==> src/rtl/bpsk_tx_stream.sv <==
// BPSK/DBPSK stream transmitter: valid/ready words in, square-wave
// carrier out with one queued word for gapless back-to-back frames.
module bpsk_tx_stream #(
  parameter int CLOCK_IN      = 20_000_000,
  parameter int CLOCK_CARRIER = 64_000,
  parameter int DATA_WIDTH    = 8,
  parameter int CYCLE_COUNT   = 4,
  parameter bit MSB_FIRST     = 1'b0,
  parameter bit DIFFERENTIAL  = 1'b1
) (
  input  logic                  clk,
  input  logic                  rst,
  input  logic                  enable,
  input  logic [DATA_WIDTH-1:0] s_data,
  input  logic                  s_valid,
  output logic                  s_ready,
  output logic                  wave_out,
  output logic                  busy,
  output logic                  bit_strobe,
  output logic                  word_done
);

  localparam int HALF_DIV = CLOCK_IN / (2 * CLOCK_CARRIER);
  localparam int HALVES   = 2 * CYCLE_COUNT;
  localparam int CW = (HALF_DIV > 1) ? $clog2(HALF_DIV) : 1;
  localparam int HW = (HALVES > 1) ? $clog2(HALVES) : 1;
  localparam int IW = $clog2(DATA_WIDTH);

  localparam logic [CW-1:0] CLK_LAST  = CW'(HALF_DIV - 1);
  localparam logic [HW-1:0] HALF_LAST = HW'(HALVES - 1);
  localparam logic [IW-1:0] IDX_LAST  = IW'(DATA_WIDTH - 1);

  typedef enum logic {
    IDLE,
    SEND
  } state_t;

  state_t state, state_nx;

  logic                  buf_full, buf_full_nx;
  logic [DATA_WIDTH-1:0] buf_data, buf_data_nx;
  logic [DATA_WIDTH-1:0] shreg, shreg_nx;
  logic [IW-1:0]         bit_idx, bit_idx_nx;
  logic [CW-1:0]         clk_cnt, clk_cnt_nx;
  logic [HW-1:0]         half_cnt, half_cnt_nx;
  logic                  carrier, carrier_nx;
  logic                  phase, phase_nx;

  logic                  xfer;
  logic                  clk_term;
  logic                  half_term;
  logic                  last_bit;
  logic                  load;
  logic [DATA_WIDTH-1:0] load_word;

  function automatic logic pick(
    input logic [DATA_WIDTH-1:0] w,
    input logic [IW-1:0]         k
  );
    logic [IW-1:0] j;
    j = MSB_FIRST ? (IDX_LAST - k) : k;
    return w[j];
  endfunction

  function automatic logic coded(
    input logic ref_ph,
    input logic b
  );
    return DIFFERENTIAL ? (ref_ph ^ b) : b;
  endfunction

  assign s_ready   = !rst && !buf_full;
  assign xfer      = s_valid && s_ready;
  assign busy      = (state == SEND);
  assign wave_out  = busy & (carrier ^ phase);

  assign clk_term  = (clk_cnt == CLK_LAST);
  assign half_term = (half_cnt == HALF_LAST);
  assign last_bit  = (bit_idx == IDX_LAST);

  assign bit_strobe = busy && enable &&
                      (clk_cnt == '0) && (half_cnt == '0);
  assign word_done  = busy && enable &&
                      clk_term && half_term && last_bit;

  always_comb begin
    state_nx    = state;
    buf_full_nx = buf_full;
    buf_data_nx = buf_data;
    shreg_nx    = shreg;
    bit_idx_nx  = bit_idx;
    clk_cnt_nx  = clk_cnt;
    half_cnt_nx = half_cnt;
    carrier_nx  = carrier;
    phase_nx    = phase;
    load        = 1'b0;
    load_word   = buf_data;

    // Any accepted word lands in the holding register unless it
    // is consumed directly below.
    if (xfer) begin
      buf_full_nx = 1'b1;
      buf_data_nx = s_data;
    end

    unique case (state)
      IDLE: begin
        if (enable && buf_full) begin
          load        = 1'b1;
          load_word   = buf_data;
          buf_full_nx = 1'b0;
        end else if (enable && xfer) begin
          load        = 1'b1;
          load_word   = s_data;
          buf_full_nx = 1'b0;
          buf_data_nx = buf_data;
        end
      end
      SEND: begin
        if (enable) begin
          if (!clk_term) begin
            clk_cnt_nx = clk_cnt + CW'(1);
          end else begin
            clk_cnt_nx = '0;
            carrier_nx = ~carrier;
            if (!half_term) begin
              half_cnt_nx = half_cnt + HW'(1);
            end else if (!last_bit) begin
              bit_idx_nx  = bit_idx + IW'(1);
              half_cnt_nx = '0;
              carrier_nx  = 1'b0;
              phase_nx    = coded(phase,
                              pick(shreg, bit_idx + IW'(1)));
            end else if (buf_full) begin
              load        = 1'b1;
              load_word   = buf_data;
              buf_full_nx = 1'b0;
            end else if (xfer) begin
              load        = 1'b1;
              load_word   = s_data;
              buf_full_nx = 1'b0;
              buf_data_nx = buf_data;
            end else begin
              state_nx    = IDLE;
              half_cnt_nx = '0;
              bit_idx_nx  = '0;
              carrier_nx  = 1'b0;
            end
          end
        end
      end
      default: state_nx = IDLE;
    endcase

    // Word start: bit 0 phase is coded against the persisting reference.
    if (load) begin
      state_nx    = SEND;
      shreg_nx    = load_word;
      bit_idx_nx  = '0;
      clk_cnt_nx  = '0;
      half_cnt_nx = '0;
      carrier_nx  = 1'b0;
      phase_nx    = coded(phase, pick(load_word, '0));
    end
  end

  always_ff @(posedge clk) begin
    if (rst) begin
      state    <= IDLE;
      buf_full <= 1'b0;
      buf_data <= '0;
      shreg    <= '0;
      bit_idx  <= '0;
      clk_cnt  <= '0;
      half_cnt <= '0;
      carrier  <= 1'b0;
      phase    <= 1'b0;
    end else begin
      state    <= state_nx;
      buf_full <= buf_full_nx;
      buf_data <= buf_data_nx;
      shreg    <= shreg_nx;
      bit_idx  <= bit_idx_nx;
      clk_cnt  <= clk_cnt_nx;
      half_cnt <= half_cnt_nx;
      carrier  <= carrier_nx;
      phase    <= phase_nx;
    end
  end

endmodule

==> config.mk <==
export PLATFORM = asap7
export DESIGN_NAME = bpsk_tx_stream
export DESIGN_NICKNAME = d
export VERILOG_FILES = /design/src/rtl/bpsk_tx_stream.sv
export SDC_FILE = /design/constraint.sdc
export NUM_CORES = 1
export LEC_CHECK = 0
export ABC_AREA = 1
export BUFFER_PORTS_ARGS = -buffer_cell BUFx3_ASAP7_75t_R
export CAP_MARGIN = 20
export CELL_PAD_IN_SITES_DETAIL_PLACEMENT = 0
export CELL_PAD_IN_SITES_GLOBAL_PLACEMENT = 1
export CORE_UTILIZATION = 40
export CORNER = BC
export CTS_BUF_LIST = BUFx4_ASAP7_75t_R BUFx8_ASAP7_75t_R
export DETAILED_ROUTE_END_ITERATION = 10
export GPL_ROUTABILITY_DRIVEN = 0
export PLACE_DENSITY_LB_ADDON = 0.1
export SLEW_MARGIN = 10
export SYNTH_ARGS = -nofsm -noshare
export SYNTH_HDL_FRONTEND = slang
export SYNTH_SLANG_ARGS = --single-unit
==> constraint.sdc <==
# times in ps, capacitances in fF
create_clock -name clk -period 220 [get_ports clk]
set_input_delay 11 -clock clk [delete_from_list [all_inputs] [get_ports clk]]
set_output_delay 11 -clock clk [all_outputs]
set_load 10 [all_outputs]
==> asap7_excerpts/config.mk <==
# Some lines of asap7/config.mk
# A value set with ?= is a default, which the design's own settings replace.
export DONT_USE_CELLS          = *x1p*_ASAP7* *xp*_ASAP7*
export DONT_USE_CELLS          += SDF* ICG*
export IO_PLACER_H             ?= M4
export IO_PLACER_V             ?= M5
export PLACE_DENSITY ?= 0.60
export MIN_ROUTING_LAYER       ?= M2
export MIN_CLK_ROUTING_LAYER   ?= M4
export MAX_ROUTING_LAYER       ?= M7
==> asap7_excerpts/tech.lef <==
# Some lines of asap7/lef/asap7_tech_1x_201209.lef
LAYER M2
  TYPE ROUTING ;
  DIRECTION HORIZONTAL ;
  WIDTH 0.018 ;
  PITCH 0.045 0.036 ;
END M2
LAYER M3
  TYPE ROUTING ;
  DIRECTION VERTICAL ;
  PITCH 0.036 ;
  WIDTH 0.018 ;
END M3
LAYER M4
  TYPE ROUTING ;
  DIRECTION HORIZONTAL ;
  PITCH 0.048 ;
  WIDTH 0.024 ;
END M4
LAYER M5
  TYPE ROUTING ;
  DIRECTION VERTICAL ;
  PITCH 0.048 ;
  WIDTH 0.024 ;
END M5
LAYER M6
  TYPE ROUTING ;
  DIRECTION HORIZONTAL ;
  PITCH 0.064 ;
  WIDTH 0.032 ;
END M6
LAYER M7
  TYPE ROUTING ;
  DIRECTION VERTICAL ;
  PITCH 0.064 ;
  WIDTH 0.032 ;
  TYPE ROUTING ;
  DIRECTION VERTICAL ;
END M7
# Some lines of asap7/lef/asap7sc7p5t_28_R_1x_220121a.lef
SITE asap7sc7p5t
  CLASS CORE ;
  SIZE 0.054 BY 0.270 ;
END asap7sc7p5t
==> asap7_excerpts/setRC.tcl <==
# Some lines of asap7/setRC.tcl
# Resistance in kohm and capacitance in fF, per um of wire. Final timing uses extracted values instead.
set_layer_rc -layer M2 -resistance 4.62311E-02 -capacitance 1.84542E-01
set_layer_rc -layer M3 -resistance 3.63251E-02 -capacitance 1.53955E-01
set_layer_rc -layer M4 -resistance 2.03083E-02 -capacitance 1.89434E-01
set_layer_rc -layer M5 -resistance 1.93005E-02 -capacitance 1.71593E-01
set_layer_rc -layer M6 -resistance 1.18619E-02 -capacitance 1.76146E-01
set_layer_rc -layer M7 -resistance 1.25311E-02 -capacitance 1.47030E-01
set_wire_rc -signal -resistance 3.23151E-02 -capacitance 1.73323E-01
set_wire_rc -clock -resistance 5.13971E-02 -capacitance 1.44549E-01
==> asap7_excerpts/cells.lib <==
/* Excerpt of the cell library that the flow read, with its values unchanged. It holds, for a
   selection of cell families, the type with the most instances after synthesis (run 1). It also
   covers part of the worst setup path after layout (run 1). Delay tables are given for some arcs of
   that path, cut to the rows and columns near its slews and loads. The other tables are samples,
   cut to their first index points. All files have the units and conditions of the first. Other
   cells, attributes and tables are omitted. */
/* asap7/lib/NLDM/asap7sc7p5t_AO_RVT_FF_nldm_211120.lib.gz */
library (asap7sc7p5t_AO_RVT_FF_nldm_211120) {
  delay_model : table_lookup;
  capacitive_load_unit (1,ff);
  leakage_power_unit : "1pW";
  time_unit : "1ps";
  voltage_unit : "1V";
  nom_temperature : 0;
  nom_voltage : 0.77;
  operating_conditions (PVT_0P77V_0C) {
    process : 1;
    temperature : 0;
    voltage : 0.77;
  }
  power_lut_template (power_template_7x7_x1) {
    variable_1 : input_transition_time;
    variable_2 : total_output_net_capacitance;
  }
  cell (AO21x1_ASAP7_75t_R) {
    area : 0.08748;
    leakage_power () {
      value : 82.0151;
    }
    pin (Y) {
      direction : output;
      function : "(A1 * A2) + (B)";
      internal_power () {
        related_pin : "B";
        when : "(!A1 * !A2)";
        rise_power (power_template_7x7_x1) {
          index_1 ("5, 10");
          index_2 ("0.72, 1.44, 2.88");
          values ( \
            "0.124563, 0.130423, 0.135505", \
            "0.118582, 0.123404, 0.128664" \
          );
        }
      }
    }
    pin (A1) {
      direction : input;
      capacitance : 0.620008;
      rise_capacitance : 0.620008;
      fall_capacitance : 0.611597;
    }
    pin (A2) {
      direction : input;
      capacitance : 0.634173;
      rise_capacitance : 0.634173;
      fall_capacitance : 0.634001;
    }
    pin (B) {
      direction : input;
      capacitance : 0.634463;
      rise_capacitance : 0.626818;
      fall_capacitance : 0.634463;
    }
  }
}
/* asap7/lib/NLDM/asap7sc7p5t_INVBUF_RVT_FF_nldm_220122.lib.gz */
library (asap7sc7p5t_INVBUF_RVT_FF_nldm_211120) {
  cell (INVx1_ASAP7_75t_R) {
    area : 0.04374;
    leakage_power () {
      value : 32.6162;
    }
    pin (Y) {
      direction : output;
      function : "!A";
    }
    pin (A) {
      direction : input;
      capacitance : 0.683716;
      rise_capacitance : 0.683678;
      fall_capacitance : 0.683716;
    }
  }
}
/* asap7/lib/NLDM/asap7sc7p5t_OA_RVT_FF_nldm_211120.lib.gz */
library (asap7sc7p5t_OA_RVT_FF_nldm_211120) {
  lu_table_template (delay_template_7x7_x1) {
    variable_1 : input_net_transition;
    variable_2 : total_output_net_capacitance;
  }
  cell (OAI21x1_ASAP7_75t_R) {
    area : 0.11664;
    pin (Y) {
      direction : output;
      function : "(!A1 * !A2) + (!B)";
      timing () {
        related_pin : "A2";
        timing_sense : negative_unate;
        timing_type : combinational;
        cell_rise (delay_template_7x7_x1) {
          index_1 ("20, 40, 80");
          index_2 ("5.76, 11.52, 23.04");
          values ( \
            "24.1873, 38.8103, 68.0325", \
            "28.794, 43.4584, 72.717", \
            "36.0986, 52.9224, 82.4706" \
          );
        }
      }
    }
    pin (A1) {
      direction : input;
      capacitance : 1.23921;
      rise_capacitance : 1.23921;
      fall_capacitance : 1.22492;
    }
    pin (A2) {
      direction : input;
      capacitance : 1.07892;
      rise_capacitance : 1.07761;
      fall_capacitance : 1.07892;
    }
    pin (B) {
      direction : input;
      capacitance : 1.37889;
      rise_capacitance : 1.37827;
      fall_capacitance : 1.37889;
    }
  }
}
/* asap7/lib/NLDM/asap7sc7p5t_SIMPLE_RVT_FF_nldm_211120.lib.gz */
library (asap7sc7p5t_SIMPLE_RVT_FF_nldm_250407) {
  lu_table_template (delay_template_7x7) {
    variable_1 : input_net_transition;
    variable_2 : total_output_net_capacitance;
  }
  cell (AND2x2_ASAP7_75t_R) {
    area : 0.08748;
    pin (Y) {
      direction : output;
      function : "(A * B)";
      timing () {
        related_pin : "A";
        timing_sense : positive_unate;
        timing_type : combinational;
        cell_rise (delay_template_7x7) {
          index_1 ("40, 80");
          index_2 ("11.52, 23.04");
          values ( \
            "34.9042, 50.2666", \
            "38.4643, 53.8928" \
          );
        }
      }
    }
    pin (A) {
      direction : input;
      capacitance : 0.565527;
      rise_capacitance : 0.565527;
      fall_capacitance : 0.554236;
    }
    pin (B) {
      direction : input;
      capacitance : 0.577011;
      rise_capacitance : 0.576139;
      fall_capacitance : 0.577011;
    }
  }
  cell (NAND3x1_ASAP7_75t_R) {
    area : 0.16038;
    pin (Y) {
      direction : output;
      function : "(!A) + (!B) + (!C)";
      timing () {
        related_pin : "B";
        timing_sense : negative_unate;
        timing_type : combinational;
        cell_rise (delay_template_7x7) {
          index_1 ("20, 40, 80");
          index_2 ("2.88, 5.76, 11.52");
          values ( \
            "20.2144, 28.0145, 43.3992", \
            "26.4983, 34.9429, 50.3349", \
            "35.8244, 46.7316, 64.3232" \
          );
        }
      }
    }
    pin (A) {
      direction : input;
      capacitance : 1.42068;
      rise_capacitance : 1.41627;
      fall_capacitance : 1.42068;
    }
    pin (B) {
      direction : input;
      capacitance : 1.38196;
      rise_capacitance : 1.38196;
      fall_capacitance : 1.33708;
    }
    pin (C) {
      direction : input;
      capacitance : 1.33341;
      rise_capacitance : 1.33341;
      fall_capacitance : 1.28371;
    }
  }
  cell (NOR2x1_ASAP7_75t_R) {
    area : 0.08748;
    cell_leakage_power : 45.8729;
    leakage_power () {
      value : 45.8729;
    }
    pin (Y) {
      direction : output;
      function : "(!A * !B)";
      timing () {
        related_pin : "A";
        timing_sense : negative_unate;
        timing_type : combinational;
        cell_fall (delay_template_7x7) {
          index_1 ("10, 20, 40, 80");
          index_2 ("2.88, 5.76");
          values ( \
            "13.7406, 20.5226", \
            "16.8839, 23.7075", \
            "21.8466, 29.9675", \
            "28.4973, 39.1519" \
          );
        }
      }
    }
    pin (A) {
      direction : input;
      capacitance : 1.08944;
      rise_capacitance : 1.05275;
      fall_capacitance : 1.08944;
    }
    pin (B) {
      direction : input;
      capacitance : 1.10419;
      rise_capacitance : 1.10419;
      fall_capacitance : 1.10223;
    }
  }
  cell (NOR3x2_ASAP7_75t_R) {
    area : 0.2916;
    pin (Y) {
      direction : output;
      function : "(!A * !B * !C)";
      timing () {
        related_pin : "A";
        timing_sense : negative_unate;
        timing_type : combinational;
        cell_fall (delay_template_7x7) {
          index_1 ("10, 20, 40");
          index_2 ("2.88, 5.76");
          values ( \
            "10.2311, 13.8524", \
            "12.7746, 16.8942", \
            "16.1355, 21.4776" \
          );
        }
      }
    }
    pin (A) {
      direction : input;
      capacitance : 2.90047;
      rise_capacitance : 2.90047;
      fall_capacitance : 2.88995;
    }
    pin (B) {
      direction : input;
      capacitance : 2.83544;
      rise_capacitance : 2.73629;
      fall_capacitance : 2.83544;
    }
    pin (C) {
      direction : input;
      capacitance : 2.63188;
      rise_capacitance : 2.52492;
      fall_capacitance : 2.63188;
    }
  }
}
/* asap7/lib/NLDM/asap7sc7p5t_SEQ_RVT_FF_nldm_220123.lib */
library (asap7sc7p5t_SEQ_RVT_FF_nldm_220123) {
  lu_table_template (delay_template_7x7) {
    variable_1 : input_net_transition;
    variable_2 : total_output_net_capacitance;
  }
  power_lut_template (passive_power_template_7x1) {
    variable_1 : input_transition_time;
  }
  cell (DFFHQNx1_ASAP7_75t_R) {
    area : 0.2916;
    leakage_power () {
      value : 150.698;
    }
    pin (QN) {
      direction : output;
      function : "IQN";
      timing () {
        related_pin : "CLK";
        timing_sense : non_unate;
        timing_type : rising_edge;
        cell_rise (delay_template_7x7) {
          index_1 ("10, 20");
          index_2 ("1.44, 2.88");
          values ( \
            "38.6193, 44.0722", \
            "41.225, 46.6707" \
          );
        }
      }
    }
    pin (CLK) {
      direction : input;
      capacitance : 0.52201;
      rise_capacitance : 0.517449;
      fall_capacitance : 0.52201;
      internal_power () {
        when : "(!D * !QN)";
        fall_power (passive_power_template_7x1) {
          index_1 ("5, 10, 20");
          values ( \
            "0.729938, 0.724046, 0.718802" \
          );
        }
      }
    }
    pin (D) {
      direction : input;
      capacitance : 0.62135;
      rise_capacitance : 0.62135;
      fall_capacitance : 0.619256;
    }
    ff (IQN,IQNN) {
      clocked_on : "CLK";
      next_state : "!D";
    }
  }
}
# The excerpt's cells in the synthesized netlist (run 1)
# synth_cell_usage
lib_cell,n,area_um2
AO21x1,44,3.849
INVx1,37,1.618
DFFHQNx1,34,9.914
NOR2x1,34,2.974
AND2x2,10,0.875
OAI21x1,8,0.933
NOR3x2,2,0.583
NAND3x1,1,0.160
types not in the excerpt (25),111,11.999
total,281,32.907

# Slew, load and delay along the final worst setup path (run 1)
# Loads are pin plus wire capacitance. Wire resistance can move a delay away from a plain table lookup.
# layout_launch
path_kind,reg2reg
launch_clock_arrival_ps,41.0
# layout_path_arcs
lib_cell,pins,edges,wire_delay_in_ps,in_slew_ps,load_fF,cell_delay_ps
DFFHQNx1,CLK -> QN,rise -> rise,0.0,16.7,2.53,44.4
NOR2x1,A -> Y,rise -> fall,0.1,24.0,3.45,19.2
NAND3x1,B -> Y,fall -> rise,0.2,24.3,2.96,21.7
NOR3x2,A -> Y,rise -> fall,0.2,28.2,4.76,16.8
OAI21x1,A2 -> Y,fall -> rise,0.7,21.2,9.97,34.6
AND2x2,A -> Y,rise -> rise,1.2,65.1,11.67,35.5
OA211x2,B -> Y,rise -> rise,3.0,42.8,0.77,25.5
# layout_path_end
arrival_time_ps,244.2
required_time_ps,253.1
slack_ps,8.9

==> key figures, run 1 <==
Logic synthesis
  • Synthesis Warnings: 1
  • Post-synthesis instance area: 32.9 µm²
  • Main combinational cell family by area after synthesis: simple AND/OR/NAND/NOR gates
  • Syn Nets: 293
  • Mean Syn Cell Area: 0.117 µm²
  • Share of the synthesized netlist area taken by xor and xnor gates: 1.95%
  • Number of standard cells after synthesis: 281
  • Number of distinct library cell variants in the gate-level netlist after synthesis: 33
  • Basic-gate share of the synthesized area counting and, or, nand and nor cells: 29.6%
  • Flops & latches, synth: 34
  • Sequential area share after synthesis: 30.1%
  • Post-synthesis share of cell area spent on full adders, half adders and majority gates: 0%
  • Compound-cell area share of the yosys netlist: 28.8%

Worst hold path
  • Tightest Hold Check Type: input port to register

Drt
  • DRC violation count after routing: 0
  • Max layer used: M5
  • Routed wire length on M4: 32 µm
  • Vias/cell: 6.05
  • Drt first pass iters: 2
  • Count of antenna-violating nets left after detailed routing: 0
  • Routed length on M3: 278 µm
  • DRT M2 WL: 265 µm
  • Routed wire per std cell: 1.51 µm
  • Iter 0 DRT Violations: 42
  • Count of vias placed by the detailed router: 2,367
  • Total Routed Length: 591 µm

Clock network
  • Clock buffers created by TritonCTS: 5
  • Insertion delay to the later sink of the worst-skew pair: 41 ps
  • Post-CTS resize count: 0
  • TritonCTS Sinks: 34
  • H-tree depth reported by CTS: 2
  • Bufs on Longest Clock Path: 2
  • Clock-pin transition on the worst setup and hold timing paths: 17 ps
  • Clock Tree Root: BUFx4
  • Clock tree from TritonCTS: done

Setup path
  • CP Cell Sequence: NOR2x1 -> NAND3x1 -> NOR3x2 -> OAI21x1 -> AND2x2 -> OA211x2
  • Critical path buffer and inverter count: 0
  • Dominant delay contributor by cell family on the critical path: simple AND/OR/NAND/NOR gates
  • Crit path required time: 253 ps
  • CP Max Fanout: 15
  • Critical path class: register to register
  • Category of the worst setup path launch point: register
  • CP max stage cell: DFFHQNx1
  • Arr. time, crit path: 244 ps
  • Delay of the slowest critical-path stage: 44 ps
  • Critical path endpoint category: register

Global route
  • Largest net degree at the start of global routing: 20
  • Global-route wire length before repair: 984 µm
  • Overall global routing resource usage: 6.22%
  • Total gr overflow: 0
  • Number of global-route vias before repair: 2,189

Floorplanning
  • Vertical extent of the die: 11.1 µm
  • Die Area: 123 µm²
  • Placeable Area: 80.4 µm²
  • I/O Pins: 17
  • Row Count: 33
  • Initial Util: 41.0%
  • Horiz. Die Dim: 11.1 µm

Place
  • Cell total after placement: 374
  • DPL Wire Length: 466 µm
  • Worst Setup Slack post-DPL: 6.06 ps
  • Standard cell area after detailed placement: 37.0 µm²
  • Port bufs: 16

Pwr
  • Leak: 24.0 nW
  • Power Density: 13,900 nW/µm²
  • Peak VDD IR: 3.48 mV

STA
  • Setup repair after global routing missed its margin: no
  • Worst setup slack after layout: 8.94 ps
  • Number of endpoints failing setup at the final stage: 0
  • Post-Route Skew: 2.65 ps
  • Post-route clock period utilization: 95.9%
  • Transition at the pin with the smallest max-transition slack: 65.1 ps
  • Min cycle time layout: 211 ps
  • Number of max-slew violations in the final report: 0
  • Final Hold Violating Endpoints: 0
  • Rel. slew slack: 79.6%
  • Peak clock frequency supported by timing: 4740 MHz
  • Final total negative setup slack: 0 ps

Final layout
  • Diodes inserted: 0
  • Area Overhead vs Synth: 17.0%
  • Final instance area: 38.5 µm²
  • Cell Count, Final, Fillers Out: 391
  • Share of layout cells above drive strength 1: 31.7%
  • Number of nets in the final layout: 336

Status
  • Outcome: finished, final reports clean

Flow run
  • MaxCap Viol Count: 0
## repair_timing
action                                 in CTS  in global routing
setup buffers                               0                  0
endpoints found under the hold margin      11                  0
hold buffers                                9                  0
setup endpoints to repair                   0                  0
## worst register-to-register path: stages (launching register included)
cell and delay, ps:
DFFHQNx1 44, NOR2x1 19, NAND3x1 22, NOR3x2 17, OAI21x1 35, AND2x2 37
OA211x2 28
## power breakdown
group / internal (W) / total [W] / leakage (nW) / switching [W]
combinational: 0.0000499 / 0.000112 / 17.8 / 0.0000625
sequential: 0.000247 / 0.000257 / 5.56 / 0.00000981
clock: 0.0000868 / 0.000167 / 0.641 / 0.0000801
total: 0.000384 / 0.000536 / 24.0 / 0.000152
## path summary, 6_finish.rpt
path,start,end,slack (ps),cells past startpoint
hold reg to reg,buf_data[3]$_SDFFE_PP0P_,buf_data[3]$_SDFFE_PP0P_,41,1
setup / recovery,clk_cnt[0]$_SDFFE_PP0P_,carrier$_SDFFE_PP0P_,9,6
setup reg to reg,clk_cnt[0]$_SDFFE_PP0P_,carrier$_SDFFE_PP0P_,9,6
hold / removal,s_data[6],buf_data[6]$_SDFFE_PP0P_,8,5
## cells in the final DEF (no fill, tap or decap), types with 4 or more instances in the layout
| master | synthesis | final |
|---|---|---|
| AO21x1 | 44 | 44 |
| INVx1 | 37 | 37 |
| BUFx3 | 3 | 37 |
| NOR2x1 | 34 | 34 |
| DFFHQNx1 | 34 | 34 |
| AOI21x1 | 20 | 20 |
| NAND2x1 | 20 | 20 |
| OA21x2 | 14 | 14 |
| AND3x1 | 13 | 13 |
| AND2x2 | 10 | 10 |
| BUFx2 | 3 | 9 |
| OAI21x1 | 8 | 8 |
| BUFx4 | 0 | 6 |
| NAND2x2 | 4 | 4 |
| XOR2x2 | 4 | 4 |
## routing by layer
layer  vias up  global-route usage [%]
M7           -                       0
M6           0                       0
M5           0                    1.71
M4          16                    1.71
M3          88                    11.9
M2        1257                    15.0
M1        1006                       -
## synthesized netlist by cell type
| cell type | count | area [µm²] |
|---|---|---|
| AO21x1 | 44 | 3.85 |
| INVx1 | 37 | 1.62 |
| DFFHQNx1 | 34 | 9.91 |
| NOR2x1 | 34 | 2.97 |
| AOI21x1 | 20 | 2.33 |
| NAND2x1 | 20 | 1.75 |
| OA21x2 | 14 | 1.43 |
| AND3x1 | 13 | 1.14 |
| AND2x2 | 10 | 0.875 |
| OAI21x1 | 8 | 0.933 |
| BUFx6f | 5 | 0.729 |
| NAND2x2 | 4 | 0.583 |
| XOR2x2 | 4 | 0.642 |
| AO22x1 | 3 | 0.394 |
| BUFx2 | 3 | 0.219 |
| BUFx3 | 3 | 0.262 |
| NOR2x2 | 3 | 0.437 |
| AND4x1 | 2 | 0.204 |
| AND5x1 | 2 | 0.233 |
| AOI22x1 | 2 | 0.292 |
| NOR3x2 | 2 | 0.583 |
| OA211x2 | 2 | 0.233 |
| OR2x2 | 2 | 0.175 |
| AND2x4 | 1 | 0.146 |
| AND4x2 | 1 | 0.117 |
| INVx2 | 1 | 0.0583 |
| INVx3 | 1 | 0.0729 |
| INVx4 | 1 | 0.0875 |
| INVx5 | 1 | 0.102 |
| NAND3x1 | 1 | 0.160 |
| NOR3x1 | 1 | 0.160 |
| OR3x2 | 1 | 0.102 |
| OR4x1 | 1 | 0.102 |
## logic make-up (layout without fill, tap and decap cells)
| kind of cell | count (synthesis) | in the layout |
|---|---|---|
| and+or+nand+nor | 98 | 98 |
| buffers and inverters | 52 | 96 |
| AOI/OAI and AO/OA | 93 | 93 |
| xor gates and xnor gates | 4 | 4 |
| DFF | 34 | 34 |
## cell type report
cell class,count,area [µm²]
fillers,449,41.8
clock inverters,1,0.0583
inverters,41,1.94
well taps,66,1.92
repair buffers,47,4.04
clock buffers,7,0.787
flip-flops and latches,34,9.91
multi-input cells,195,19.8
## metrics by stage
| step | hold WS [ps] | utilization [%] | total power, W |
|---|---|---|---|
| after floorplan | 24.9 | - | 0.000357 |
| after global placement | 40.8 | 46.1 | 0.000375 |
| after detailed placement | 41.1 | 46.1 | 0.000375 |
| after CTS | 8.05 | 47.9 | 0.000541 |
| after global routing | 8.13 | 47.9 | 0.000552 |
| final | 8.13 | 47.9 | 0.000536 |
## registers in the layout, indices dropped and copies added (netlist names)
register	cells
busy	1
shreg	8
buf_full	1
phase	1
bit_idx	3
half_cnt	3
carrier	1
clk_cnt	8
buf_data	8
(Power assumes the default switching activity.)
==> run 2: changes to the inputs <==
--- a/config.mk
+++ b/config.mk
@@ -10,11 +10,11 @@
 export CAP_MARGIN = 20
 export CELL_PAD_IN_SITES_DETAIL_PLACEMENT = 0
 export CELL_PAD_IN_SITES_GLOBAL_PLACEMENT = 1
-export CORE_UTILIZATION = 40
+export CORE_MARGIN = 1
+export CORE_UTILIZATION = 25
 export CORNER = BC
 export CTS_BUF_LIST = BUFx4_ASAP7_75t_R BUFx8_ASAP7_75t_R
 export DETAILED_ROUTE_END_ITERATION = 10
-export GPL_ROUTABILITY_DRIVEN = 0
 export PLACE_DENSITY_LB_ADDON = 0.1
 export SLEW_MARGIN = 10
 export SYNTH_ARGS = -nofsm -noshare
==> run 2 against run 1 <==
Against the previous run:
- via count down 7.1%
- core utilization shrank 18 points
- hold slack worse by 0.26 ps
- cell area down 0.11%
==> key figures, run 2 (same netlist as run 1, synthesis figures left out) <==
Status
  • Outcome: finished, final reports clean

Floorplanning
  • I/O Pins: 17
  • Horiz. Die Dim: 13.5 µm
  • Placeable Area: 129 µm²
  • Row Count: 42
  • Die Area: 181 µm²
  • Initial Util: 25.5%
  • Vertical extent of the die: 13.5 µm

Setup path
  • CP Cell Sequence: NOR3x1 -> NAND2x2 -> NOR3x2 -> OAI21x1 -> AND2x2 -> OA211x2
  • CP max stage cell: DFFHQNx1
  • Crit path required time: 254 ps
  • Arr. time, crit path: 246 ps
  • CP Max Fanout: 15
  • Category of the worst setup path launch point: register
  • Critical path class: register to register
  • Critical path endpoint category: register
  • Delay of the slowest critical-path stage: 53 ps

Global route
  • Overall global routing resource usage: 4.81%
  • Largest net degree at the start of global routing: 19
  • Number of global-route vias before repair: 2,210
  • Global-route wire length before repair: 1070 µm
  • Total gr overflow: 0

Final layout
  • Number of nets in the final layout: 331
  • Most common cell after layout, fill and taps aside: AO21x1
  • Largest registers: buf_data x8, clk_cnt x8, shreg x8
  • Diodes inserted: 0
  • Area Overhead vs Synth: 16.9%
  • Filler instances: 640
  • Leading cell types in the layout, fill and taps excluded: AO21x1 (44), INVx1 (37), NOR2x1 (34), DFFHQNx1 (34), BUFx3 (32)
  • Cell Count, Final, Fillers Out: 403
  • Share of layout cells above drive strength 1: 30.4%

STA
  • Post-route clock period utilization: 96.4%
  • Setup repair after global routing missed its margin: yes
  • Worst setup slack after layout: 7.99 ps
  • Number of max-slew violations in the final report: 0
  • Post-Route Skew: 2.63 ps
  • Rel. slew slack: 81.2%
  • Min cycle time layout: 212 ps
  • Peak clock frequency supported by timing: 4720 MHz
  • Number of endpoints failing setup at the final stage: 0
  • Transition at the pin with the smallest max-transition slack: 60.2 ps
  • Tightest hold margin: 7.87 ps
  • Final Hold Violating Endpoints: 0

Drt
  • Count of vias placed by the detailed router: 2,198
  • Iter 0 DRT Violations: 19
  • Drt first pass iters: 3
  • DRC violation count after routing: 0
  • Count of antenna-violating nets left after detailed routing: 0
  • Routed wire per std cell: 1.61 µm
  • Total Routed Length: 649 µm
  • Vias/cell: 5.45

Clock network
  • Clock buffers created by TritonCTS: 5
  • TritonCTS Sinks: 34
  • Insertion delay to the later sink of the worst-skew pair: 42 ps
  • Setup Buffers After CTS: 0
  • H-tree depth reported by CTS: 2
  • Clock tree from TritonCTS: done
  • Clock-pin transition on the worst setup and hold timing paths: 16 ps
  • Clock Tree Root: BUFx4
  • Bufs on Longest Clock Path: 2

Place
  • Port bufs: 16
  • RD Place Congestion: 0.522
  • Cell total after placement: 387
  • Worst Setup Slack post-DPL: 3.81 ps
  • DPL Wire Length: 517 µm

Pwr
  • Leak: 23.2 nW
  • Power Density: 13,600 nW/µm²
  • Peak VDD IR: 3.38 mV

Worst hold path
  • Tightest Hold Check Type: input port to register

Flow run
  • MaxCap Viol Count: 0
run 2: cell count changes in the layout (fill, tap and decap cells not counted):
cell   change
BUFx3      -5
BUFx4      +1
BUFx8      -1
INVx2      -1
run 2: stage by stage:
stage / cell area (µm²) / utilization, % / TNS [ps] / power, W
after floorplan: 32.9 / - / 0 / 0.000357
after global placement: 37.1 / 28.7 / 0 / 0.000377
after detailed placement: 37.1 / 28.7 / 0 / 0.000376
after CTS: 38.5 / 29.8 / 0 / 0.000532
after global routing: 38.5 / 29.8 / -2.39 / 0.000544
final: 38.5 / 29.8 / 0 / 0.000525
run 2: path summary, 6_finish.rpt:
path                                               start                        to  slack (ps)  depth (start not counted)
worst min register to register  buf_data[7]$_SDFFE_PP0P_  buf_data[7]$_SDFFE_PP0P_          41                          1
worst max-delay path            half_cnt[1]$_SDFFE_PP0P_      carrier$_SDFFE_PP0P_           8                          6
worst max register to register  half_cnt[1]$_SDFFE_PP0P_      carrier$_SDFFE_PP0P_           8                          6
worst min-delay path                           s_data[6]  buf_data[6]$_SDFFE_PP0P_           8                          5
run 2: critical path, delay by kind of cell (launching register included):
family / cells / cell delay (ps)
AND/OR/NAND/NOR: 4 / 97
AO/OA/AOI/OAI: 2 / 52
flip-flops: 1 / 53
run 2: power breakdown:
part | switching [W] | internal (W) | leakage [nW] | total, W
sequential | 0.00000986 | 0.000247 | 5.56 | 0.000257
clock | 0.0000788 | 0.0000759 | 0.533 | 0.000155
combinational | 0.0000624 | 0.0000503 | 17.1 | 0.000113
run 2: repair_timing:
item,4_1_cts,5_1_grt
hold endpoints to repair,11,0
resized for setup,0,0
hold buffers,9,0
setup endpoints to repair,0,2
run 2: metal layers:
metal / GRT usage, % / vias up / routed length [µm]
M4: 1.66 / 17 / 22
M1: - / 995 / -
M6: 0 / 0 / 0
M2: 10.5 / 1147 / 289
M5: 1.82 / 0 / 19
M7: 0 / - / 0
M3: 9.54 / 39 / 317
run 2: cell type report:
type                    instances  area (µm²)  share of cell area [%]
clock buffers                   7       0.714                    1.86
inverters                      41        1.94                    5.04
multi-input cells             195        19.8                    51.6
flip-flops and latches         34        9.91                    25.8
well taps                      84        2.45                    6.37
repair buffers                 42        3.60                    9.36
==> run 3: changes to the inputs <==
--- a/config.mk
+++ b/config.mk
@@ -11,7 +11,7 @@
 export CELL_PAD_IN_SITES_DETAIL_PLACEMENT = 0
 export CELL_PAD_IN_SITES_GLOBAL_PLACEMENT = 1
 export CORE_MARGIN = 1
-export CORE_UTILIZATION = 25
+export CORE_UTILIZATION = 49
 export CORNER = BC
 export CTS_BUF_LIST = BUFx4_ASAP7_75t_R BUFx8_ASAP7_75t_R
 export DETAILED_ROUTE_END_ITERATION = 10
==> constraint.sdc (replaced) <==
# times in ps, capacitances in fF
create_clock -name clk -period 220 [get_ports clk]
set_input_delay 22 -clock clk [delete_from_list [all_inputs] [get_ports clk]]
set_output_delay 22 -clock clk [all_outputs]
set_load 10 [all_outputs]
==> run 3 against run 2 <==
Against the previous run:
- critical path depth is 1 lower
- clock-buffer cell count stayed put
- combinational power is 4% lower
- cell area is 3.1% lower
- clock power is 3% lower
- via count is 2.5% higher
- register-to-register slack better by 8 ps
- total power is 1.7% lower
==> key figures, run 3 (same netlist as run 1, synthesis figures left out) <==
Setup path
  • Crit path required time: 198 ps
  • End of the worst register-to-register path: phase$_SDFFE_PP0P_
  • Cells on worst reg2reg path: 9
  • Critical path buffer and inverter count: 1
  • Critical path class: register to output port
  • CP Max Fanout: 5
  • Number of gates on the worst path with buffers counted: 5
  • Dominant delay contributor by cell family on the critical path: simple AND/OR/NAND/NOR gates
  • Category of the worst setup path launch point: register
  • Origin of the worst setup path: clk_cnt[4]$_SDFFE_PP0P_
  • Delay of the slowest critical-path stage: 46 ps
  • Worst reg2reg path startpoint: clk_cnt[4]$_SDFFE_PP0P_
  • Critical path endpoint category: output port
  • Capture point of the worst path: word_done
  • Register-to-register path setup slack: 16 ps
  • CP max stage cell: DFFHQNx1
  • CP Cell Sequence: NOR2x1 -> NAND3x1 -> NOR3x2 -> AND2x2 -> BUFx3
  • Arr. time, crit path: 186 ps

Global route
  • Number of global-route vias before repair: 2,119
  • Overall global routing resource usage: 7.14%
  • Global-route wire length before repair: 947 µm
  • Largest net degree at the start of global routing: 19
  • Total gr overflow: 0

Flow run
  • MaxCap Viol Count: 0

Clock network
  • Insertion delay to the later sink of the worst-skew pair: 41 ps
  • Count of hold buffers inserted by post-cts repair: 0
  • Bufs on Longest Clock Path: 2
  • Post-CTS resize count: 0
  • Clock Tree Root: BUFx4
  • Clock tree from TritonCTS: done
  • TritonCTS Sinks: 34
  • Clock buffers created by TritonCTS: 5
  • Clock-pin transition on the worst setup and hold timing paths: 15 ps
  • H-tree depth reported by CTS: 2
  • Setup Buffers After CTS: 0

Drt
  • Total Routed Length: 553 µm
  • Drt first pass iters: 2
  • Count of antenna-violating nets left after detailed routing: 0
  • Iter 0 DRT Violations: 22
  • Count of vias placed by the detailed router: 2,253
  • Vias/cell: 6.06
  • Routed wire per std cell: 1.49 µm
  • DRC violation count after routing: 0

STA
  • Number of endpoints failing setup at the final stage: 0
  • Post-Route Skew: 2.50 ps
  • Final total negative setup slack: 0 ps
  • Peak clock frequency supported by timing: 4800 MHz
  • Final Hold Violating Endpoints: 0
  • Min cycle time layout: 208 ps
  • Number of max-slew violations in the final report: 0
  • Post-route clock period utilization: 94.7%
  • Tightest hold margin: 8.73 ps
  • Setup repair after global routing missed its margin: no
  • Rel. slew slack: 82.8%
  • Transition at the pin with the smallest max-transition slack: 54.9 ps

Status
  • Outcome: finished, final reports clean

Pwr
  • Leak: 23.2 nW
  • Peak VDD IR: 3.07 mV
  • Power Density: 13,800 nW/µm²

Final layout
  • Filler instances: 358
  • Most common cell after layout, fill and taps aside: AO21x1
  • Largest registers: buf_data x8, clk_cnt x8, shreg x8
  • Number of nets in the final layout: 324
  • Diodes inserted: 0
  • Leading cell types in the layout, fill and taps excluded: AO21x1 (44), INVx1 (37), NOR2x1 (34), DFFHQNx1 (34), BUFx3 (34)
  • Share of layout cells above drive strength 1: 28.8%
  • Area Overhead vs Synth: 13.3%

Floorplanning
  • Horiz. Die Dim: 10.2 µm
  • Vertical extent of the die: 10.2 µm
  • Placeable Area: 66.0 µm²
  • Row Count: 30
  • Initial Util: 49.8%
  • Die Area: 104 µm²
  • I/O Pins: 17

Place
  • RD Place Congestion: 0.494
  • DPL Wire Length: 446 µm
  • Port bufs: 16

Worst hold path
  • Tightest Hold Check Type: input port to register
## run 3: cell count changes in the layout (fill, tap and decap cells not counted)
cell	delta
BUFx2	-9
BUFx3	+2
## run 3: worst min-delay path: stages
cell,delay [ps]
BUFx3,13
AO21x1,14
AND3x1,12
## run 3: worst min-delay path by stage
stage | slack, ps | cells past startpoint | endpoint | startpoint
global route | 8 | 3 | clk_cnt[0]$_SDFFE_PP0P_ | enable
CTS | 8 | 4 | buf_data[6]$_SDFFE_PP0P_ | s_data[6]
detailed placement | 41 | 1 | buf_data[7]$_SDFFE_PP0P_ | buf_data[7]$_SDFFE_PP0P_
finish | 9 | 3 | clk_cnt[0]$_SDFFE_PP0P_ | enable
floorplan | 36 | 2 | clk_cnt[0]$_SDFFE_PP0P_ | enable
global placement | 41 | 1 | buf_data[7]$_SDFFE_PP0P_ | buf_data[7]$_SDFFE_PP0P_
## run 3: cell type report
cell class                 instances  area (µm²)  area share, %
timing repair buffer              35        3.12           8.37
sequential                        34        9.91           26.6
clock buffer                       7       0.714           1.92
tap                               60        1.75           4.69
multi-input combinational        195        19.8           53.2
inverter                          41        1.94           5.20
## run 3: layer usage
metal / wire, µm / global-route usage (%) / vias to the layer above
M1: - / - / 981
M6: 0 / 0 / 0
M4: 29 / 1.98 / 15
M5: 13 / 1.68 / 0
M7: 0 / 0 / -
M2: 274 / 19.2 / 1181
M3: 235 / 12.1 / 76
## run 3: metrics by stage
step           std cells  area (µm²)  util (%)  total power [W]  worst slack [ps]
2_1_floorplan        281        32.9         -         0.000357              4.91
3_3_place_gp         365        36.6      55.4         0.000374              14.8
3_5_place_dp         365        36.6      55.4         0.000375              12.2
4_1_cts              372        37.3      56.4         0.000519              10.5
5_1_grt              372        37.3      56.4         0.000530              3.81
6_report             372        37.3      56.4         0.000516              11.7
## run 3: where the power goes
part           internal, W  total (W)  leakage (nW)  switching, W
sequential        0.000248   0.000258          5.56     0.0000101
clock            0.0000758   0.000150         0.533     0.0000737
combinational    0.0000474   0.000109          17.1     0.0000612
